<file path="config.mk">
export PLATFORM = ihp-sg13g2
export DESIGN_NAME = fwd_bypass_unit_flat
export DESIGN_NICKNAME = d
export VERILOG_FILES = /design/src/rtl/fwd_bypass_unit_pkg.sv /design/src/rtl/fwd_bypass_unit_if.sv /design/src/rtl/fwd_bypass_unit_hist_buf.sv /design/src/rtl/fwd_bypass_unit.sv /design/src/flat_wrapper.sv
export SDC_FILE = /design/constraint.sdc
export NUM_CORES = 1
export LEC_CHECK = 0
export BUFFER_PORTS_ARGS = -buffer_cell sg13g2_buf_2
export CORE_UTILIZATION = 50
export CTS_CLUSTER_SIZE = 5
export DETAILED_ROUTE_END_ITERATION = 10
export GPL_ROUTABILITY_DRIVEN = 0
export PLACE_DENSITY = 0.79
export SYNTH_ARGS = -nofsm -noshare
export SYNTH_HDL_FRONTEND = slang
export SYNTH_SLANG_ARGS = --single-unit
</file>
<file path="constraint.sdc">
create_clock -name clk -period 3.2 [get_ports clk]
set_input_delay 0.32 -clock clk [delete_from_list [all_inputs] [get_ports clk]]
set_output_delay 0.32 -clock clk [all_outputs]
set_load 0.005 [all_outputs]
</file>
<file path="src/rtl/fwd_bypass_unit_pkg.sv">
// Shared types for the EX-stage operand bypass network: forwarding source
// encoding, load-use FSM states and the retired-write history entry.
package fwd_bypass_unit_pkg;

  localparam int DATA_WIDTH = 32;
  localparam int REG_ADDR_W = 5;
  localparam int STATS_W    = 32;

  typedef enum logic [1:0] {
    FW_NONE    = 2'd0,
    FW_MEM_ALU = 2'd1,
    FW_WB_DATA = 2'd2,
    FW_HIST    = 2'd3
  } fw_sel_e;

  typedef enum logic {
    LU_IDLE  = 1'b0,
    LU_STALL = 1'b1
  } lu_state_e;

  typedef struct packed {
    logic                  valid;
    logic [REG_ADDR_W-1:0] rd;
    logic [DATA_WIDTH-1:0] data;
  } hist_entry_t;

endpackage

</file>
<file path="src/rtl/fwd_bypass_unit_if.sv">
// Pipeline-side bundle of the bypass unit: ID/EX operands, EX/MEM and MEM/WB
// write-back info in, forwarded operands and load-use stall out.
interface fwd_bypass_unit_if #(
  parameter int DATA_WIDTH = fwd_bypass_unit_pkg::DATA_WIDTH,
  parameter int REG_ADDR_W = fwd_bypass_unit_pkg::REG_ADDR_W,
  parameter int NUM_SRC    = 2
);
  import fwd_bypass_unit_pkg::*;

  logic                           flush_i;
  logic                           id_ex_valid_i;
  logic [NUM_SRC*REG_ADDR_W-1:0]  rs_addr_i;
  logic [NUM_SRC*DATA_WIDTH-1:0]  rs_data_i;
  logic                           ex_mem_valid_i;
  logic                           ex_mem_reg_wr_i;
  logic                           ex_mem_is_load_i;
  logic [REG_ADDR_W-1:0]          ex_mem_rd_i;
  logic [DATA_WIDTH-1:0]          ex_mem_alu_i;
  logic                           mem_wb_valid_i;
  logic                           mem_wb_reg_wr_i;
  logic [REG_ADDR_W-1:0]          mem_wb_rd_i;
  logic [DATA_WIDTH-1:0]          mem_wb_data_i;
  logic [NUM_SRC*DATA_WIDTH-1:0]  operand_o;
  fw_sel_e [NUM_SRC-1:0]          fw_sel_o;
  logic                           load_use_stall_o;

  modport master (
    output flush_i, id_ex_valid_i, rs_addr_i, rs_data_i,
           ex_mem_valid_i, ex_mem_reg_wr_i, ex_mem_is_load_i, ex_mem_rd_i, ex_mem_alu_i,
           mem_wb_valid_i, mem_wb_reg_wr_i, mem_wb_rd_i, mem_wb_data_i,
    input  operand_o, fw_sel_o, load_use_stall_o
  );

  modport slave (
    input  flush_i, id_ex_valid_i, rs_addr_i, rs_data_i,
           ex_mem_valid_i, ex_mem_reg_wr_i, ex_mem_is_load_i, ex_mem_rd_i, ex_mem_alu_i,
           mem_wb_valid_i, mem_wb_reg_wr_i, mem_wb_rd_i, mem_wb_data_i,
    output operand_o, fw_sel_o, load_use_stall_o
  );

endinterface

</file>
<file path="src/rtl/fwd_bypass_unit_hist_buf.sv">
// fwd_hist_buf: shift register of recently retired register writes, covering
// the gap between MEM/WB and the register file read. Entry 0 is the newest;
// each lookup port returns the newest matching entry.
module fwd_hist_buf
  import fwd_bypass_unit_pkg::*;
#(
  parameter int HIST_DEPTH = 2,
  parameter int NUM_SRC    = 2
) (
  input  logic                          clk,
  input  logic                          rst_n,
  input  logic                          push_i,
  input  logic [REG_ADDR_W-1:0]         push_rd_i,
  input  logic [DATA_WIDTH-1:0]         push_data_i,
  input  logic [NUM_SRC*REG_ADDR_W-1:0] lk_rd_i,
  output logic [NUM_SRC-1:0]            hit_o,
  output logic [NUM_SRC*DATA_WIDTH-1:0] data_o
);

  logic [HIST_DEPTH-1:0] vld_q;
  logic [REG_ADDR_W-1:0] rd_q   [HIST_DEPTH];
  logic [DATA_WIDTH-1:0] data_q [HIST_DEPTH];
  hist_entry_t           ent    [HIST_DEPTH];

  // Valid bits are the only reset state; payload is qualified by them.
  always_ff @(posedge clk or negedge rst_n) begin
    if (!rst_n) begin
      vld_q <= '0;
    end else if (push_i) begin
      vld_q[0] <= 1'b1;
      for (int i = 1; i < HIST_DEPTH; i++) vld_q[i] <= vld_q[i-1];
    end
  end

  // Payload shifts alongside the valid bits, oldest entry falls off the end.
  always_ff @(posedge clk) begin
    if (push_i) begin
      rd_q[0]   <= push_rd_i;
      data_q[0] <= push_data_i;
      for (int i = 1; i < HIST_DEPTH; i++) begin
        rd_q[i]   <= rd_q[i-1];
        data_q[i] <= data_q[i-1];
      end
    end
  end

  // Assemble entries and search oldest->newest so the newest match wins.
  always_comb begin
    hit_o  = '0;
    data_o = '0;
    for (int i = 0; i < HIST_DEPTH; i++) ent[i] = '{valid: vld_q[i], rd: rd_q[i], data: data_q[i]};
    for (int s = 0; s < NUM_SRC; s++) begin
      for (int i = HIST_DEPTH-1; i >= 0; i--) begin
        if (ent[i].valid && ent[i].rd == lk_rd_i[s*REG_ADDR_W +: REG_ADDR_W]) begin
          hit_o[s]                         = 1'b1;
          data_o[s*DATA_WIDTH +: DATA_WIDTH] = ent[i].data;
        end
      end
    end
  end

endmodule

</file>
<file path="src/rtl/fwd_bypass_unit.sv">
// fwd_bypass_unit: EX-stage operand bypass. Per operand picks the freshest of
// EX/MEM ALU result, MEM/WB data, retired-write history, or regfile data, and
// raises a one-cycle load-use stall.
// Optional build macro FWD_BYPASS_STATS_EN adds saturating forwarding/stall
// counters on stats_o with synchronous clear stats_clr_i.
module fwd_bypass_unit #(
  parameter int DATA_WIDTH = fwd_bypass_unit_pkg::DATA_WIDTH,
  parameter int REG_ADDR_W = fwd_bypass_unit_pkg::REG_ADDR_W,
  parameter int NUM_SRC    = 2,
  parameter int HIST_DEPTH = 2
) (
  input  logic                clk,
  input  logic                rst_n,
`ifdef FWD_BYPASS_STATS_EN
  input  logic                stats_clr_i,
  output logic [4*32-1:0]     stats_o,
`endif
  fwd_bypass_unit_if.slave    bus
);
  import fwd_bypass_unit_pkg::*;

  logic [NUM_SRC-1:0]            ld_hit;
  logic [NUM_SRC-1:0]            hist_hit;
  logic [NUM_SRC*DATA_WIDTH-1:0] hist_data;
  logic                          ex_mem_wr;
  logic                          mem_wb_wr;
  logic                          ld_use;
  logic                          stall;
  lu_state_e                     state_q;
  logic                          active_q;

  assign ex_mem_wr = bus.ex_mem_valid_i & bus.ex_mem_reg_wr_i;
  assign mem_wb_wr = bus.mem_wb_valid_i & bus.mem_wb_reg_wr_i;

  fwd_hist_buf #(
    .HIST_DEPTH (HIST_DEPTH),
    .NUM_SRC    (NUM_SRC)
  ) u_hist (
    .clk         (clk),
    .rst_n       (rst_n),
    .push_i      (mem_wb_wr & (bus.mem_wb_rd_i != '0)),
    .push_rd_i   (bus.mem_wb_rd_i),
    .push_data_i (bus.mem_wb_data_i),
    .lk_rd_i     (bus.rs_addr_i),
    .hit_o       (hist_hit),
    .data_o      (hist_data)
  );

  for (genvar s = 0; s < NUM_SRC; s++) begin : g_src
    logic [REG_ADDR_W-1:0] rs;
    logic                  nz;
    logic                  exm_hit;
    logic                  wb_hit;
    logic [DATA_WIDTH-1:0] opnd;
    fw_sel_e               sel;

    assign rs        = bus.rs_addr_i[s*REG_ADDR_W +: REG_ADDR_W];
    assign nz        = (rs != '0);
    assign exm_hit   = ex_mem_wr & (bus.ex_mem_rd_i == rs) & nz;
    assign wb_hit    = mem_wb_wr & (bus.mem_wb_rd_i == rs) & nz;
    assign ld_hit[s] = exm_hit & bus.ex_mem_is_load_i;

    // Priority select; a load in EX/MEM has no data yet, so it never forwards.
    always_comb begin
      sel  = FW_NONE;
      opnd = bus.rs_data_i[s*DATA_WIDTH +: DATA_WIDTH];
      if (exm_hit && !bus.ex_mem_is_load_i) begin
        sel  = FW_MEM_ALU;
        opnd = bus.ex_mem_alu_i;
      end else if (wb_hit) begin
        sel  = FW_WB_DATA;
        opnd = bus.mem_wb_data_i;
      end else if (hist_hit[s] && nz) begin
        sel  = FW_HIST;
        opnd = hist_data[s*DATA_WIDTH +: DATA_WIDTH];
      end
    end

    assign bus.operand_o[s*DATA_WIDTH +: DATA_WIDTH] = opnd;
    assign bus.fw_sel_o[s]                           = sel;
  end

  assign ld_use               = bus.id_ex_valid_i & (|ld_hit);
  assign stall                = active_q & (state_q == LU_IDLE) & ld_use & ~bus.flush_i;
  assign bus.load_use_stall_o = stall;

  // Load-use FSM: one stall cycle, then the load has reached MEM/WB.
  always_ff @(posedge clk or negedge rst_n) begin
    if (!rst_n) begin
      state_q  <= LU_IDLE;
      active_q <= 1'b0;
    end else begin
      active_q <= 1'b1;
      case (state_q)
        LU_IDLE:  state_q <= stall ? LU_STALL : LU_IDLE;
        default:  state_q <= LU_IDLE;
      endcase
    end
  end

`ifdef FWD_BYPASS_STATS_EN
  function automatic logic [31:0] sat_add(input logic [31:0] a, input logic [31:0] b);
    logic [32:0] sum;
    sum = {1'b0, a} + {1'b0, b};
    return sum[32] ? '1 : sum[31:0];
  endfunction

  logic [31:0] n_mem, n_wb, n_hist;
  logic [31:0] cnt_mem, cnt_wb, cnt_hist, cnt_stall;

  // Number of operands taking each forwarding source this cycle.
  always_comb begin
    n_mem  = '0;
    n_wb   = '0;
    n_hist = '0;
    for (int s = 0; s < NUM_SRC; s++) begin
      if (bus.fw_sel_o[s] == FW_MEM_ALU) n_mem  = n_mem  + 32'd1;
      if (bus.fw_sel_o[s] == FW_WB_DATA) n_wb   = n_wb   + 32'd1;
      if (bus.fw_sel_o[s] == FW_HIST)    n_hist = n_hist + 32'd1;
    end
  end

  // Saturating counters, clear takes precedence over counting.
  always_ff @(posedge clk or negedge rst_n) begin
    if (!rst_n) begin
      cnt_mem   <= '0;
      cnt_wb    <= '0;
      cnt_hist  <= '0;
      cnt_stall <= '0;
    end else if (stats_clr_i) begin
      cnt_mem   <= '0;
      cnt_wb    <= '0;
      cnt_hist  <= '0;
      cnt_stall <= '0;
    end else begin
      if (bus.id_ex_valid_i) begin
        cnt_mem  <= sat_add(cnt_mem, n_mem);
        cnt_wb   <= sat_add(cnt_wb, n_wb);
        cnt_hist <= sat_add(cnt_hist, n_hist);
      end
      if (stall) cnt_stall <= sat_add(cnt_stall, 32'd1);
    end
  end

  assign stats_o = {cnt_mem, cnt_wb, cnt_hist, cnt_stall};
`endif

endmodule

</file>
<file path="src/flat_wrapper.sv">
// flat-port wrapper written by rule: the top's interface ports become plain ports
module fwd_bypass_unit_flat import fwd_bypass_unit_pkg::*;
#(
  parameter int DATA_WIDTH = fwd_bypass_unit_pkg::DATA_WIDTH,
  parameter int REG_ADDR_W = fwd_bypass_unit_pkg::REG_ADDR_W,
  parameter int NUM_SRC    = 2,
  parameter int HIST_DEPTH = 2
)
  (clk, rst_n, bus_flush_i, bus_id_ex_valid_i, bus_rs_addr_i, bus_rs_data_i, bus_ex_mem_valid_i, bus_ex_mem_reg_wr_i, bus_ex_mem_is_load_i, bus_ex_mem_rd_i, bus_ex_mem_alu_i, bus_mem_wb_valid_i, bus_mem_wb_reg_wr_i, bus_mem_wb_rd_i, bus_mem_wb_data_i, bus_operand_o, bus_fw_sel_o, bus_load_use_stall_o);
  fwd_bypass_unit_if #(.DATA_WIDTH(DATA_WIDTH), .REG_ADDR_W(REG_ADDR_W), .NUM_SRC(NUM_SRC)) bus_i ();
  input  logic clk;
  input  logic rst_n;
  input wire logic [$bits(bus_i.flush_i)-1:0] bus_flush_i;
  input wire logic [$bits(bus_i.id_ex_valid_i)-1:0] bus_id_ex_valid_i;
  input wire logic [$bits(bus_i.rs_addr_i)-1:0] bus_rs_addr_i;
  input wire logic [$bits(bus_i.rs_data_i)-1:0] bus_rs_data_i;
  input wire logic [$bits(bus_i.ex_mem_valid_i)-1:0] bus_ex_mem_valid_i;
  input wire logic [$bits(bus_i.ex_mem_reg_wr_i)-1:0] bus_ex_mem_reg_wr_i;
  input wire logic [$bits(bus_i.ex_mem_is_load_i)-1:0] bus_ex_mem_is_load_i;
  input wire logic [$bits(bus_i.ex_mem_rd_i)-1:0] bus_ex_mem_rd_i;
  input wire logic [$bits(bus_i.ex_mem_alu_i)-1:0] bus_ex_mem_alu_i;
  input wire logic [$bits(bus_i.mem_wb_valid_i)-1:0] bus_mem_wb_valid_i;
  input wire logic [$bits(bus_i.mem_wb_reg_wr_i)-1:0] bus_mem_wb_reg_wr_i;
  input wire logic [$bits(bus_i.mem_wb_rd_i)-1:0] bus_mem_wb_rd_i;
  input wire logic [$bits(bus_i.mem_wb_data_i)-1:0] bus_mem_wb_data_i;
  output wire logic [$bits(bus_i.operand_o)-1:0] bus_operand_o;
  output wire logic [$bits(bus_i.fw_sel_o)-1:0] bus_fw_sel_o;
  output wire logic [$bits(bus_i.load_use_stall_o)-1:0] bus_load_use_stall_o;
  assign bus_i.flush_i = bus_flush_i;
  assign bus_i.id_ex_valid_i = bus_id_ex_valid_i;
  assign bus_i.rs_addr_i = bus_rs_addr_i;
  assign bus_i.rs_data_i = bus_rs_data_i;
  assign bus_i.ex_mem_valid_i = bus_ex_mem_valid_i;
  assign bus_i.ex_mem_reg_wr_i = bus_ex_mem_reg_wr_i;
  assign bus_i.ex_mem_is_load_i = bus_ex_mem_is_load_i;
  assign bus_i.ex_mem_rd_i = bus_ex_mem_rd_i;
  assign bus_i.ex_mem_alu_i = bus_ex_mem_alu_i;
  assign bus_i.mem_wb_valid_i = bus_mem_wb_valid_i;
  assign bus_i.mem_wb_reg_wr_i = bus_mem_wb_reg_wr_i;
  assign bus_i.mem_wb_rd_i = bus_mem_wb_rd_i;
  assign bus_i.mem_wb_data_i = bus_mem_wb_data_i;
  assign bus_operand_o = bus_i.operand_o;
  assign bus_fw_sel_o = bus_i.fw_sel_o;
  assign bus_load_use_stall_o = bus_i.load_use_stall_o;
  fwd_bypass_unit #(.DATA_WIDTH(DATA_WIDTH), .REG_ADDR_W(REG_ADDR_W), .NUM_SRC(NUM_SRC), .HIST_DEPTH(HIST_DEPTH)) u_core (.clk(clk), .rst_n(rst_n), .bus(bus_i));
endmodule
</file>
### Word-level counts from Yosys, hierarchy flattened

Memory sizes are Yosys's and may differ from the RTL's.
Cells that the tools add are included.

* bits of input ports: 157
* register bits: 4
* output and inout bits: 69
* RAM bits: 74
* memories: 2
* logic and storage cells: 69

* bitwise operators: 19
* multiplexer cells: 24
* equality and inequality tests: 8
* reduce and logical (&&, ||, !) cells: 13

Memory list
* u_core.u_hist.data_q: depth 2, bits a word 32, read ports 2, clocked after memory_dff 0, write ports 2, RTL line fwd_bypass_unit_hist_buf.sv:22 `logic [DATA_WIDTH-1:0] data_q [HIST_DEPTH];`
* u_core.u_hist.rd_q: depth 2, bits a word 5, read ports 2, clocked after memory_dff 0, write ports 2, RTL line fwd_bypass_unit_hist_buf.sv:21 `logic [REG_ADDR_W-1:0] rd_q [HIST_DEPTH];`

Operator list (count)
* 2-to-1 mux 32 bit: 10
* == test 5 bit: 8
* AND 1 bit: 17
* nonzero test 5 bit: 3
* 2-to-1 mux 2 bit: 6
* logical AND 1 bit: 8
* 2-to-1 mux 1 bit: 8
* inverter 1 bit: 2
* OR reduction 2 bit: 1
* zero test 1 bit: 1

### Logic depth before layout (Yosys ltp)

Gate-level depths: netlist (run 1).

* depth in word-level cells: 10
* depth in mapped cells: 10
* gate-level depth less buffers: 6

### Hierarchy

A second synthesis (run 1) with hierarchy kept.

* cells, all modules: 930
* area, all modules: 13838.4 um2

By module, submodules not included
* fwd_hist_buf: area an instance 8074.1 um2, instances 1, cells an instance 419
* fwd_bypass_unit: area an instance 5764.3 um2, instances 1, cells an instance 511

### Worst setup path before layout (run 1)

No wires, ideal clock.

* kind: input to output
* start: input port bus_rs_addr_i[3]
* end: output port bus_operand_o[10]
* data required time: 2.880 ns
* path buffers: 3
* stages: 9
* setup slack: 1.378 ns
* data arrival time: 1.502 ns
* path through: buf_1 xor2_1 nor4_2 a22oi_1 a21o_1 buf_2 buf_1 a221oi_1 a21o_1

* cells in the longest elaborated chain, start to end: 8
* elaborated cells between the ends (all ways): 20
* those cells by class: eq/ne: 4; mux: 7; bitwise: 4; reduce/logical: 5

RTL lines
* start, declared: RTL line flat_wrapper.sv:15 `input wire logic [$bits(bus_i.rs_addr_i)-1:0] bus_rs_addr_i;`
* == test 5 bit: RTL line fwd_bypass_unit_hist_buf.sv:54 `if (ent[i].valid && ent[i].rd == lk_rd_i[s*REG_ADDR_W +: REG_ADDR_W]) begin`
* logical AND 1 bit: RTL line fwd_bypass_unit_hist_buf.sv:54
* 2-to-1 mux 1 bit (2 in a row): RTL line fwd_bypass_unit_hist_buf.sv:54
* logical AND 1 bit: RTL line fwd_bypass_unit.sv:73 `end else if (hist_hit[s] && nz) begin`
* 2-to-1 mux 32 bit: RTL line fwd_bypass_unit.sv:73
* 2-to-1 mux 32 bit: RTL line fwd_bypass_unit.sv:70 `end else if (wb_hit) begin`
* 2-to-1 mux 32 bit (*): RTL line fwd_bypass_unit.sv:67 `if (exm_hit && !bus.ex_mem_is_load_i) begin`
* end, declared: RTL line flat_wrapper.sv:26 `output wire logic [$bits(bus_i.operand_o)-1:0] bus_operand_o;`

Every way passes the cells marked *; elsewhere a longest branch is shown, timed or not.

==> reports/qor.csv, run 1 <==
stage,metric,value,unit
setup_path,cp.required,2.88,ns
drt,first_pass_iters,5,
drt,viasPerCell,5.94,
cts,cts_max_level,4,
power_and_ir_drop,power.leakage,513,nW
finish,diodes,0,
global_route,grtUsagemetal3,18.4,%
cts,postCtsSetupBuffers,0,
synth,synth_cell_types,30,
setup_path,worstSetupPathType,flop to output port,
floorplanning,tap-cell-count,0,
cts,cts_root_buf,buf_8,
sta,setup-tns-final,0,ns
cts,hold_buffers,0,
sta,post-route-min-period,2.48,ns
setup_path,endpoint,bus_operand_o[16],
cts,cts_sinks,78,
setup_path,regToRegSetupSlack,2.60,ns
global_route,antenna_found_initial,0,
setup_path,endpoint_kind,output port,
finish,fillCellCount,1088,
drt,drc,0,
place,place_hpwl,23.6,mm
power_and_ir_drop,seqPwrFrac,47.1,%
global_route,metal4_usage,0.0677,%
power_and_ir_drop,switching_power,0.000766,W
place,dpl_cell_area,13500,um^2
sta,setup_viol,0,
job,cap_violations,0,
sta,hold_viol_final,0,
cts,clk_pin_slew,0.03,ns
run_status,status,finished with violations,
setup_path,cp-start-kind,flop,
global_route,grt-busiest-layer,Metal2,
cts,ctsResizeCount,0,
floorplanning,die_area,33100,um^2
power_and_ir_drop,clockPowerShare,31.8,%
floorplanning,start_util,51.4,%
drt,wl_per_cell,25.9,um
synth,syn-mean-instance-area,13.9,um^2
global_route,grt_use_total,11.4,%
sta,rsz0062_at_grt,false,
finish,seq_area,3820,um^2
sta,skew,0.00375,ns
setup_path,crit_fanout,8,
drt,first_iter_violations,422,
setup_path,crit_start,u_core.u_hist.rd_q[0][3],
global_route,grt_pass1_vias,6740,
finish,design_area,14200,um^2
power_and_ir_drop,pwr-share-comb,21.1,%
power_and_ir_drop,sw_frac_of_total,22.7,%
floorplanning,die_w,182,um
finish,multi_input_area,5840,um^2
floorplanning,rows,38,
sta,holdWs,0.214,ns
sta,max-slew-margin-rel,75.3,%
power_and_ir_drop,irDropWorstVdd,2.51,mV
finish,area_delta_synth_final,31.7,%
sta,fmax,0.403,GHz
place,io_buffers,225,
power_and_ir_drop,total_power,0.00337,W
setup_path,r2r_cells,3,
finish,drive_above_1_share,22.6,%
drt,vias,6592,
drt,ant_nets,0,
cts,cts_buffer_depth,2,
floorplanning,core,21000,um^2
setup_path,r2r-start,u_core.state_q,
synth,yosysSeqAreaShare,35.3,%
finish,fin_nets,1267,
synth,syn_area,10800,um^2
synth,synth_warnings,1,
setup_path,crit_arrival,2.16,ns
global_route,grt_overflow,0,
synth,postSynthCellCount,780,
cts,insertion_delay,0.29,ns
global_route,grt_pass1_wl,44.3,mm
run_status,violations,fanout limit,
power_and_ir_drop,intPower,0.00260,W
global_route,grtUsagemetal2,28.2,%
drt,routed_wl,28.7,mm
synth,synth.ff_latch_count,78,
floorplanning,die_h,182,um
floorplanning,io_pins,226,
power_and_ir_drop,p_per_area,237,nW/um^2
cts,cts_buffers,17,
setup_path,r2r-end,u_core.state_q,
sta,drv_fanout,1,
sta,fin_crit_sh,77.5,%
sta,maxSlewViolCount,0,
worst_hold_path,hold_path.class,input port to flop,
sta,worst_slew_pin_slew,0.620,ns
cts,cts_tree,built,
global_route,grt_max_degree,17,
## power by group through the flow
stage	clock network (W)	logic, W	registers [W]
2_1_floorplan	0	0.000420	0.00157
5_1_grt	0.00113	0.000782	0.00160
4_1_cts	0.00108	0.000707	0.00159
6_report	0.00107	0.000710	0.00159
3_3_place_gp	0	0.000692	0.00159
3_5_place_dp	0	0.000701	0.00160
## worst max-delay path: stages (launching register included)
cell      delay, ns
dfrbpq_1       0.22
xor2_1         0.13
nor4_2         0.30
a22oi_1        0.19
nor3_2         0.25
buf_1          0.25
buf_1          0.21
a221oi_1       0.11
a21o_1         0.13
buf_2          0.08
## layout by cell type (no fill, tap or decap), drive strengths merged, types with 34 or more instances in the layout
master,netlist,layout
a21oi,62,62
a221oi,64,64
buf,83,337
dfrbpq,78,78
inv,97,99
mux2,44,44
nand2,35,35
nor3,34,34
o21ai,129,129
tiehi,1,75
## metrics by stage
stage | instances | setup WS (ns) | utilization [%]
2_1_floorplan | 854 | 1.38 | -
4_1_cts | 1110 | 0.700 | 67.7
5_1_grt | 1110 | 0.529 | 67.7
6_report | 1110 | 0.721 | 67.7
3_3_place_gp | 1091 | 0.810 | 64.1
3_5_place_dp | 1091 | 0.775 | 64.1
## synthesized netlist by cell type
master      n  area share [%]
o21ai_1   129              11
inv_1      97             4.9
dfrbpq_1   78              35
buf_1      74             5.0
a221oi_1   64             8.6
a21oi_1    62             5.2
mux2_1     44             7.4
nand2_1    35             2.3
a21o_1     33             3.9
nor3_1     33             2.8
nand3_1    32             2.7
xor2_1     28             3.8
xnor2_1    12             1.6
and2_1     10            0.84
buf_2       9            0.76
nor4_1      8            0.81
a22oi_1     5            0.50
nand4_1     5            0.50
or2_1       4            0.34
or4_1       4            0.54
nor2_1      3            0.20
nand2b_1    2            0.17
nand3b_1    2            0.23
and3_1      1            0.12
and4_1      1            0.13
nor2b_1     1           0.084
nor3_2      1            0.15
nor4_2      1            0.20
or3_1       1            0.12
tiehi       1           0.067
## cell type report
type / count / share of cell area (%)
clock buffers: 17 / 5.26
clock inverters: 2 / 0.0765
inverters: 97 / 3.71
multi-input cells: 521 / 41.0
flip-flops and latches: 78 / 26.8
tie cells: 75 / 3.82
repair buffers: 320 / 19.3
## how the worst min path moves through the flow
stage	start	endpoint	slack [ns]	cells after the start
6_report	bus_id_ex_valid_i	u_core.state_q	0.21	3
3_3_place_gp	u_core.active_q	u_core.state_q	0.27	2
5_1_grt	bus_id_ex_valid_i	u_core.state_q	0.20	3
3_5_place_dp	u_core.active_q	u_core.state_q	0.29	2
4_1_cts	bus_id_ex_valid_i	u_core.state_q	0.20	3
2_1_floorplan	u_core.active_q	u_core.state_q	0.27	2
## layer usage
metal | share of wire, % | wire (um)
Metal5 | 0.0035 | 1
Metal2 | 51 | 14800
Metal3 | 45 | 12800
Metal4 | 4.0 | 1150
## sequential cells by signal, indices dropped and copies added, names as in the netlist
signal / flops
u_core.active_q: 1
u_core.u_hist.data_q: 64
u_core.u_hist.vld_q: 2
u_core.u_hist.rd_q: 10
u_core.state_q: 1
## cells by family after synthesis
| group | count (synthesis) | synth area share (%) |
|---|---|---|
| simple gates | 144 | 12.2 |
| compound gates | 293 | 29.0 |
| mux | 44 | 7.38 |
| other cells | 1 | 0.0671 |
| buf+inv | 180 | 10.6 |
| xor+xnor | 40 | 5.37 |
| flops | 78 | 35.3 |
Power figures use the tool's default switching activity.
==> run 2: changes to the inputs <==
--- a/config.mk
+++ b/config.mk
@@ -5,12 +5,13 @@
 export SDC_FILE = /design/constraint.sdc
 export NUM_CORES = 1
 export LEC_CHECK = 0
+export ABC_AREA = 1
 export BUFFER_PORTS_ARGS = -buffer_cell sg13g2_buf_2
 export CORE_UTILIZATION = 50
 export CTS_CLUSTER_SIZE = 5
 export DETAILED_ROUTE_END_ITERATION = 10
 export GPL_ROUTABILITY_DRIVEN = 0
-export PLACE_DENSITY = 0.79
+export PLACE_DENSITY = 0.76
 export SYNTH_ARGS = -nofsm -noshare
 export SYNTH_HDL_FRONTEND = slang
 export SYNTH_SLANG_ARGS = --single-unit
==> constraint.sdc (replaced) <==
create_clock -name clk -period 2.6 [get_ports clk]
set_input_delay 0.26 -clock clk [delete_from_list [all_inputs] [get_ports clk]]
set_output_delay 0.26 -clock clk [all_outputs]
set_load 0.005 [all_outputs]
==> run 2 against run 1 <==
The flow still finishes with violations (fanout limit). Largest power group unchanged. Die area increased by 14%. Sequential cell count stayed put. Highest routed layer unchanged. Register-to-register slack got worse by 0.58 ns. Count of clock-buffer cells in the layout did not move. Hold slack got worse by 0.066 ns. Clock power up 22%.
==> reports/qor.csv, run 2 <==
stage,metric,value,unit,change
run_status,status,finished with violations,,
run_status,violations,fanout limit,,
worst_hold_path,hold_path.class,input port to flop,,
global_route,antenna_found_initial,0,,unchanged
cts,cts_sinks,78,,unchanged
power_and_ir_drop,power.leakage,623,nW,+21%
floorplanning,rows,41,,+7.9%
synth,yosysSeqAreaShare,30.1,%,-5.3 points
finish,multi_input_area,7060,um^2,+21%
cts,cts_max_level,4,,unchanged
power_and_ir_drop,p_per_area,253,nW/um^2,+7.0%
finish,fin_nets,1641,,+30%
finish,fillCellCount,1455,,+34%
synth,yosys-mux-area-fraction,0.714,%,-6.7 points
floorplanning,tap-cell-count,0,,unchanged
global_route,grt_max_degree,17,,unchanged
sta,rsz0062_at_grt,false,,
drt,wl_per_cell,20.9,um,-19%
drt,metal4WireLength,766,um,-33%
drt,metal2_length,16.1,mm,+9.0%
synth,synth_warnings,1,,unchanged
finish,largest_register_ffs,64,,unchanged
synth,synth_area_leaders,"dfrbpq_1 30%, nand2_1 15%, nor2_1 13%",,
cts,cts_tree,built,,
synth,synth_comb_area_leader,simple AND/OR/NAND/NOR gates,,
sta,setup-tns-final,0,ns,unchanged
synth,yosys-top-cells-count,"267 x nand2_1, 228 x nor2_1, 134 x nand3_1",,
sta,skew,0.00343,ns,-0.000319 ns
floorplanning,die_area,37800,um^2,+14%
synth,synth.ff_latch_count,78,,unchanged
setup_path,crit_arrival,2.04,ns,-0.12 ns
sta,fin_crit_sh,88.5,%,
sta,hold_viol_final,0,,unchanged
sta,max-slew-margin-rel,89.7,%,+14 points
finish,diodes,0,,unchanged
cts,cts_buffers,17,,unchanged
cts,clk_pin_slew,0.03,ns,about the same
global_route,grt_use_total,10.8,%,-0.55 points
drt,viasPerCell,5.17,,-13%
synth,synth-simple-area-share,42.1,%,+30 points
power_and_ir_drop,irDropWorstVdd,5.14,mV,+110%
place,io_buffers,225,,unchanged
finish,final_cell_mix,"267 x nand2_1, 232 x buf_2, 228 x nor2_1",,
sta,drv_fanout,1,,unchanged
finish,final_core_util,64.1,%,-3.7 points
drt,ant_nets,0,,unchanged
sta,setup_viol,0,,unchanged
global_route,grt_pass1_wl,49.0,mm,+11%
sta,worst_slew_pin_slew,0.258,ns,-0.361 ns
synth,postSynthCellCount,1134,,+45%
cts,cts_root_buf,buf_8,,
synth,synth_cell_types,31,,+3.3%
setup_path,cp-start-kind,flop,,
finish,area_delta_synth_final,24.1,%,
drt,drc,0,,unchanged
drt,vias,7673,,+16%
cts,insertion_delay,0.29,ns,about the same
floorplanning,die_h,194,um,+6.8%
synth,syn-mean-instance-area,11.2,um^2,-19%
cts,cts_buffer_depth,2,,unchanged
setup_path,crit_fanout,8,,unchanged
setup_path,endpoint_kind,output port,,
sta,maxSlewViolCount,0,,unchanged
setup_path,cp.required,2.34,ns,-0.54 ns
global_route,grt_overflow,0,,unchanged
drt,route.metal3.wl,14.1,mm,+10%
synth,yosys.area.top_type_share,30.1,%,-5.3 points
setup_path,worstSetupPathType,flop to output port,,
place,place_hpwl,25.7,mm,+8.9%
finish,layout_commonest_cell,nand2_1,,
floorplanning,start_util,51.6,%,+0.22 points
sta,fmax,0.435,GHz,
finish,seq_area,3820,um^2,unchanged
finish,drive_above_1_share,19.6,%,-3.0 points
drt,first_iter_violations,372,,-12%
floorplanning,die_w,194,um,+6.8%
finish,reg_top3,"u_core.u_hist.data_q: 64 flops, u_core.u_hist.rd_q: 10 flops, u_core.u_hist.vld_q: 2 flops",,
global_route,grt_pass1_vias,7787,,+16%
synth,yosys.area.top_type,dfrbpq_1,,
floorplanning,core,24600,um^2,+17%
synth,synth-main-ff-cell,dfrbpq_1,,
floorplanning,io_pins,226,,unchanged
drt,routed_wl,31.0,mm,+7.9%
sta,post-route-min-period,2.30,ns,
finish,top_register,u_core.u_hist.data_q,,
synth,synth_compound_area_share,10.8,%,-18 points
synth,syn_area,12700,um^2,+18%
synth,synth_xor_area_share,1.83,%,-3.5 points
synth,synth_most_common_cell,nand2_1,,
job,cap_violations,0,,unchanged
drt,first_pass_iters,5,,unchanged
-- run 2: cell types whose count changed after synthesis, sizes merged, moves of 32 or more --
cell,before,now
a21o,33,1
mux2,44,5
nor2,3,232
o21ai,129,56
a221oi,64,0
nand2,35,291
nand3,32,134
-- run 2: metrics by stage --
step	setup WS (ns)	cells	instance area, um^2	hold WS (ns)	power [W]
3_3_place_gp	0.518	1463	15000	0.280	0.00267
6_report	0.299	1484	15800	0.148	0.00400
2_1_floorplan	1.22	1208	13300	0.268	0.00239
4_1_cts	0.227	1482	15800	0.125	0.00401
5_1_grt	0.0321	1484	15800	0.125	0.00418
3_5_place_dp	0.464	1463	15000	0.285	0.00269
-- run 2: layout make-up --
type                       instances  area share, %
multi-input combinational        852           44.7
clock inverter                     2         0.0690
sequential                        78           24.2
clock buffer                      17           4.75
tie                               75           3.45
timing repair buffer             339           18.4
inverter                         121           4.36
-- run 2: per-layer routing --
metal	part of all wire (%)	vias up	GRT usage, %
Metal5	0.023	-	0
Metal4	2.5	2	0.139
Metal3	46	119	17.8
Metal2	52	3327	26.4
Metal1	-	4225	-
-- run 2: logic make-up after synthesis --
family	count (synthesis)
DFF	78
xor gates and xnor gates	16
and+or+nand+nor	680
buffers and inverters	203
other	1
muxes	5
AOI/OAI and AO/OA	151
-- run 2: final timing paths --
| check | from | end | slack (ns) | cells past startpoint |
|---|---|---|---|---|
| setup / recovery | u_core.u_hist.rd_q[0][1] | bus_operand_o[32] | 0.30 | 14 |
| hold / removal | bus_id_ex_valid_i | u_core.state_q | 0.15 | 2 |
| setup reg to reg | u_core.active_q | u_core.state_q | 2.02 | 3 |
| hold reg to reg | u_core.u_hist.data_q[0][31] | u_core.u_hist.data_q[0][31] | 0.30 | 2 |
| max in group asynchronous | rst_n | u_core.u_hist.vld_q[0] | 2.42 | 1 |
| min in group asynchronous | rst_n | u_core.u_hist.vld_q[1] | 0.16 | 1 |
-- run 2: worst max-delay path, cell delays in order, from the launching register on --
cell	delay [ns]
dfrbpq_1	0.22
inv_1	0.09
nand2_1	0.05
nand3_1	0.09
nor2_2	0.08
nand2_2	0.12
nand2_1	0.06
nand2_1	0.21
nor2b_2	0.11
buf_1	0.18
buf_1	0.22
nand2_1	0.08
nand3_1	0.05
nand2_1	0.08
buf_2	0.10
-- run 2: timing repair --
action,CTS,global route
endpoints found under the setup margin,0,3
setup buffers,0,2
gates resized for setup,0,0
hold buffers,0,0
-- run 2: report_power, final --
part / internal (W) / switching [W]
combinational: 0.000345 / 0.000455
sequential: 0.00181 / 0.0000719
clock: 0.000921 / 0.000391
total: 0.00308 / 0.000918
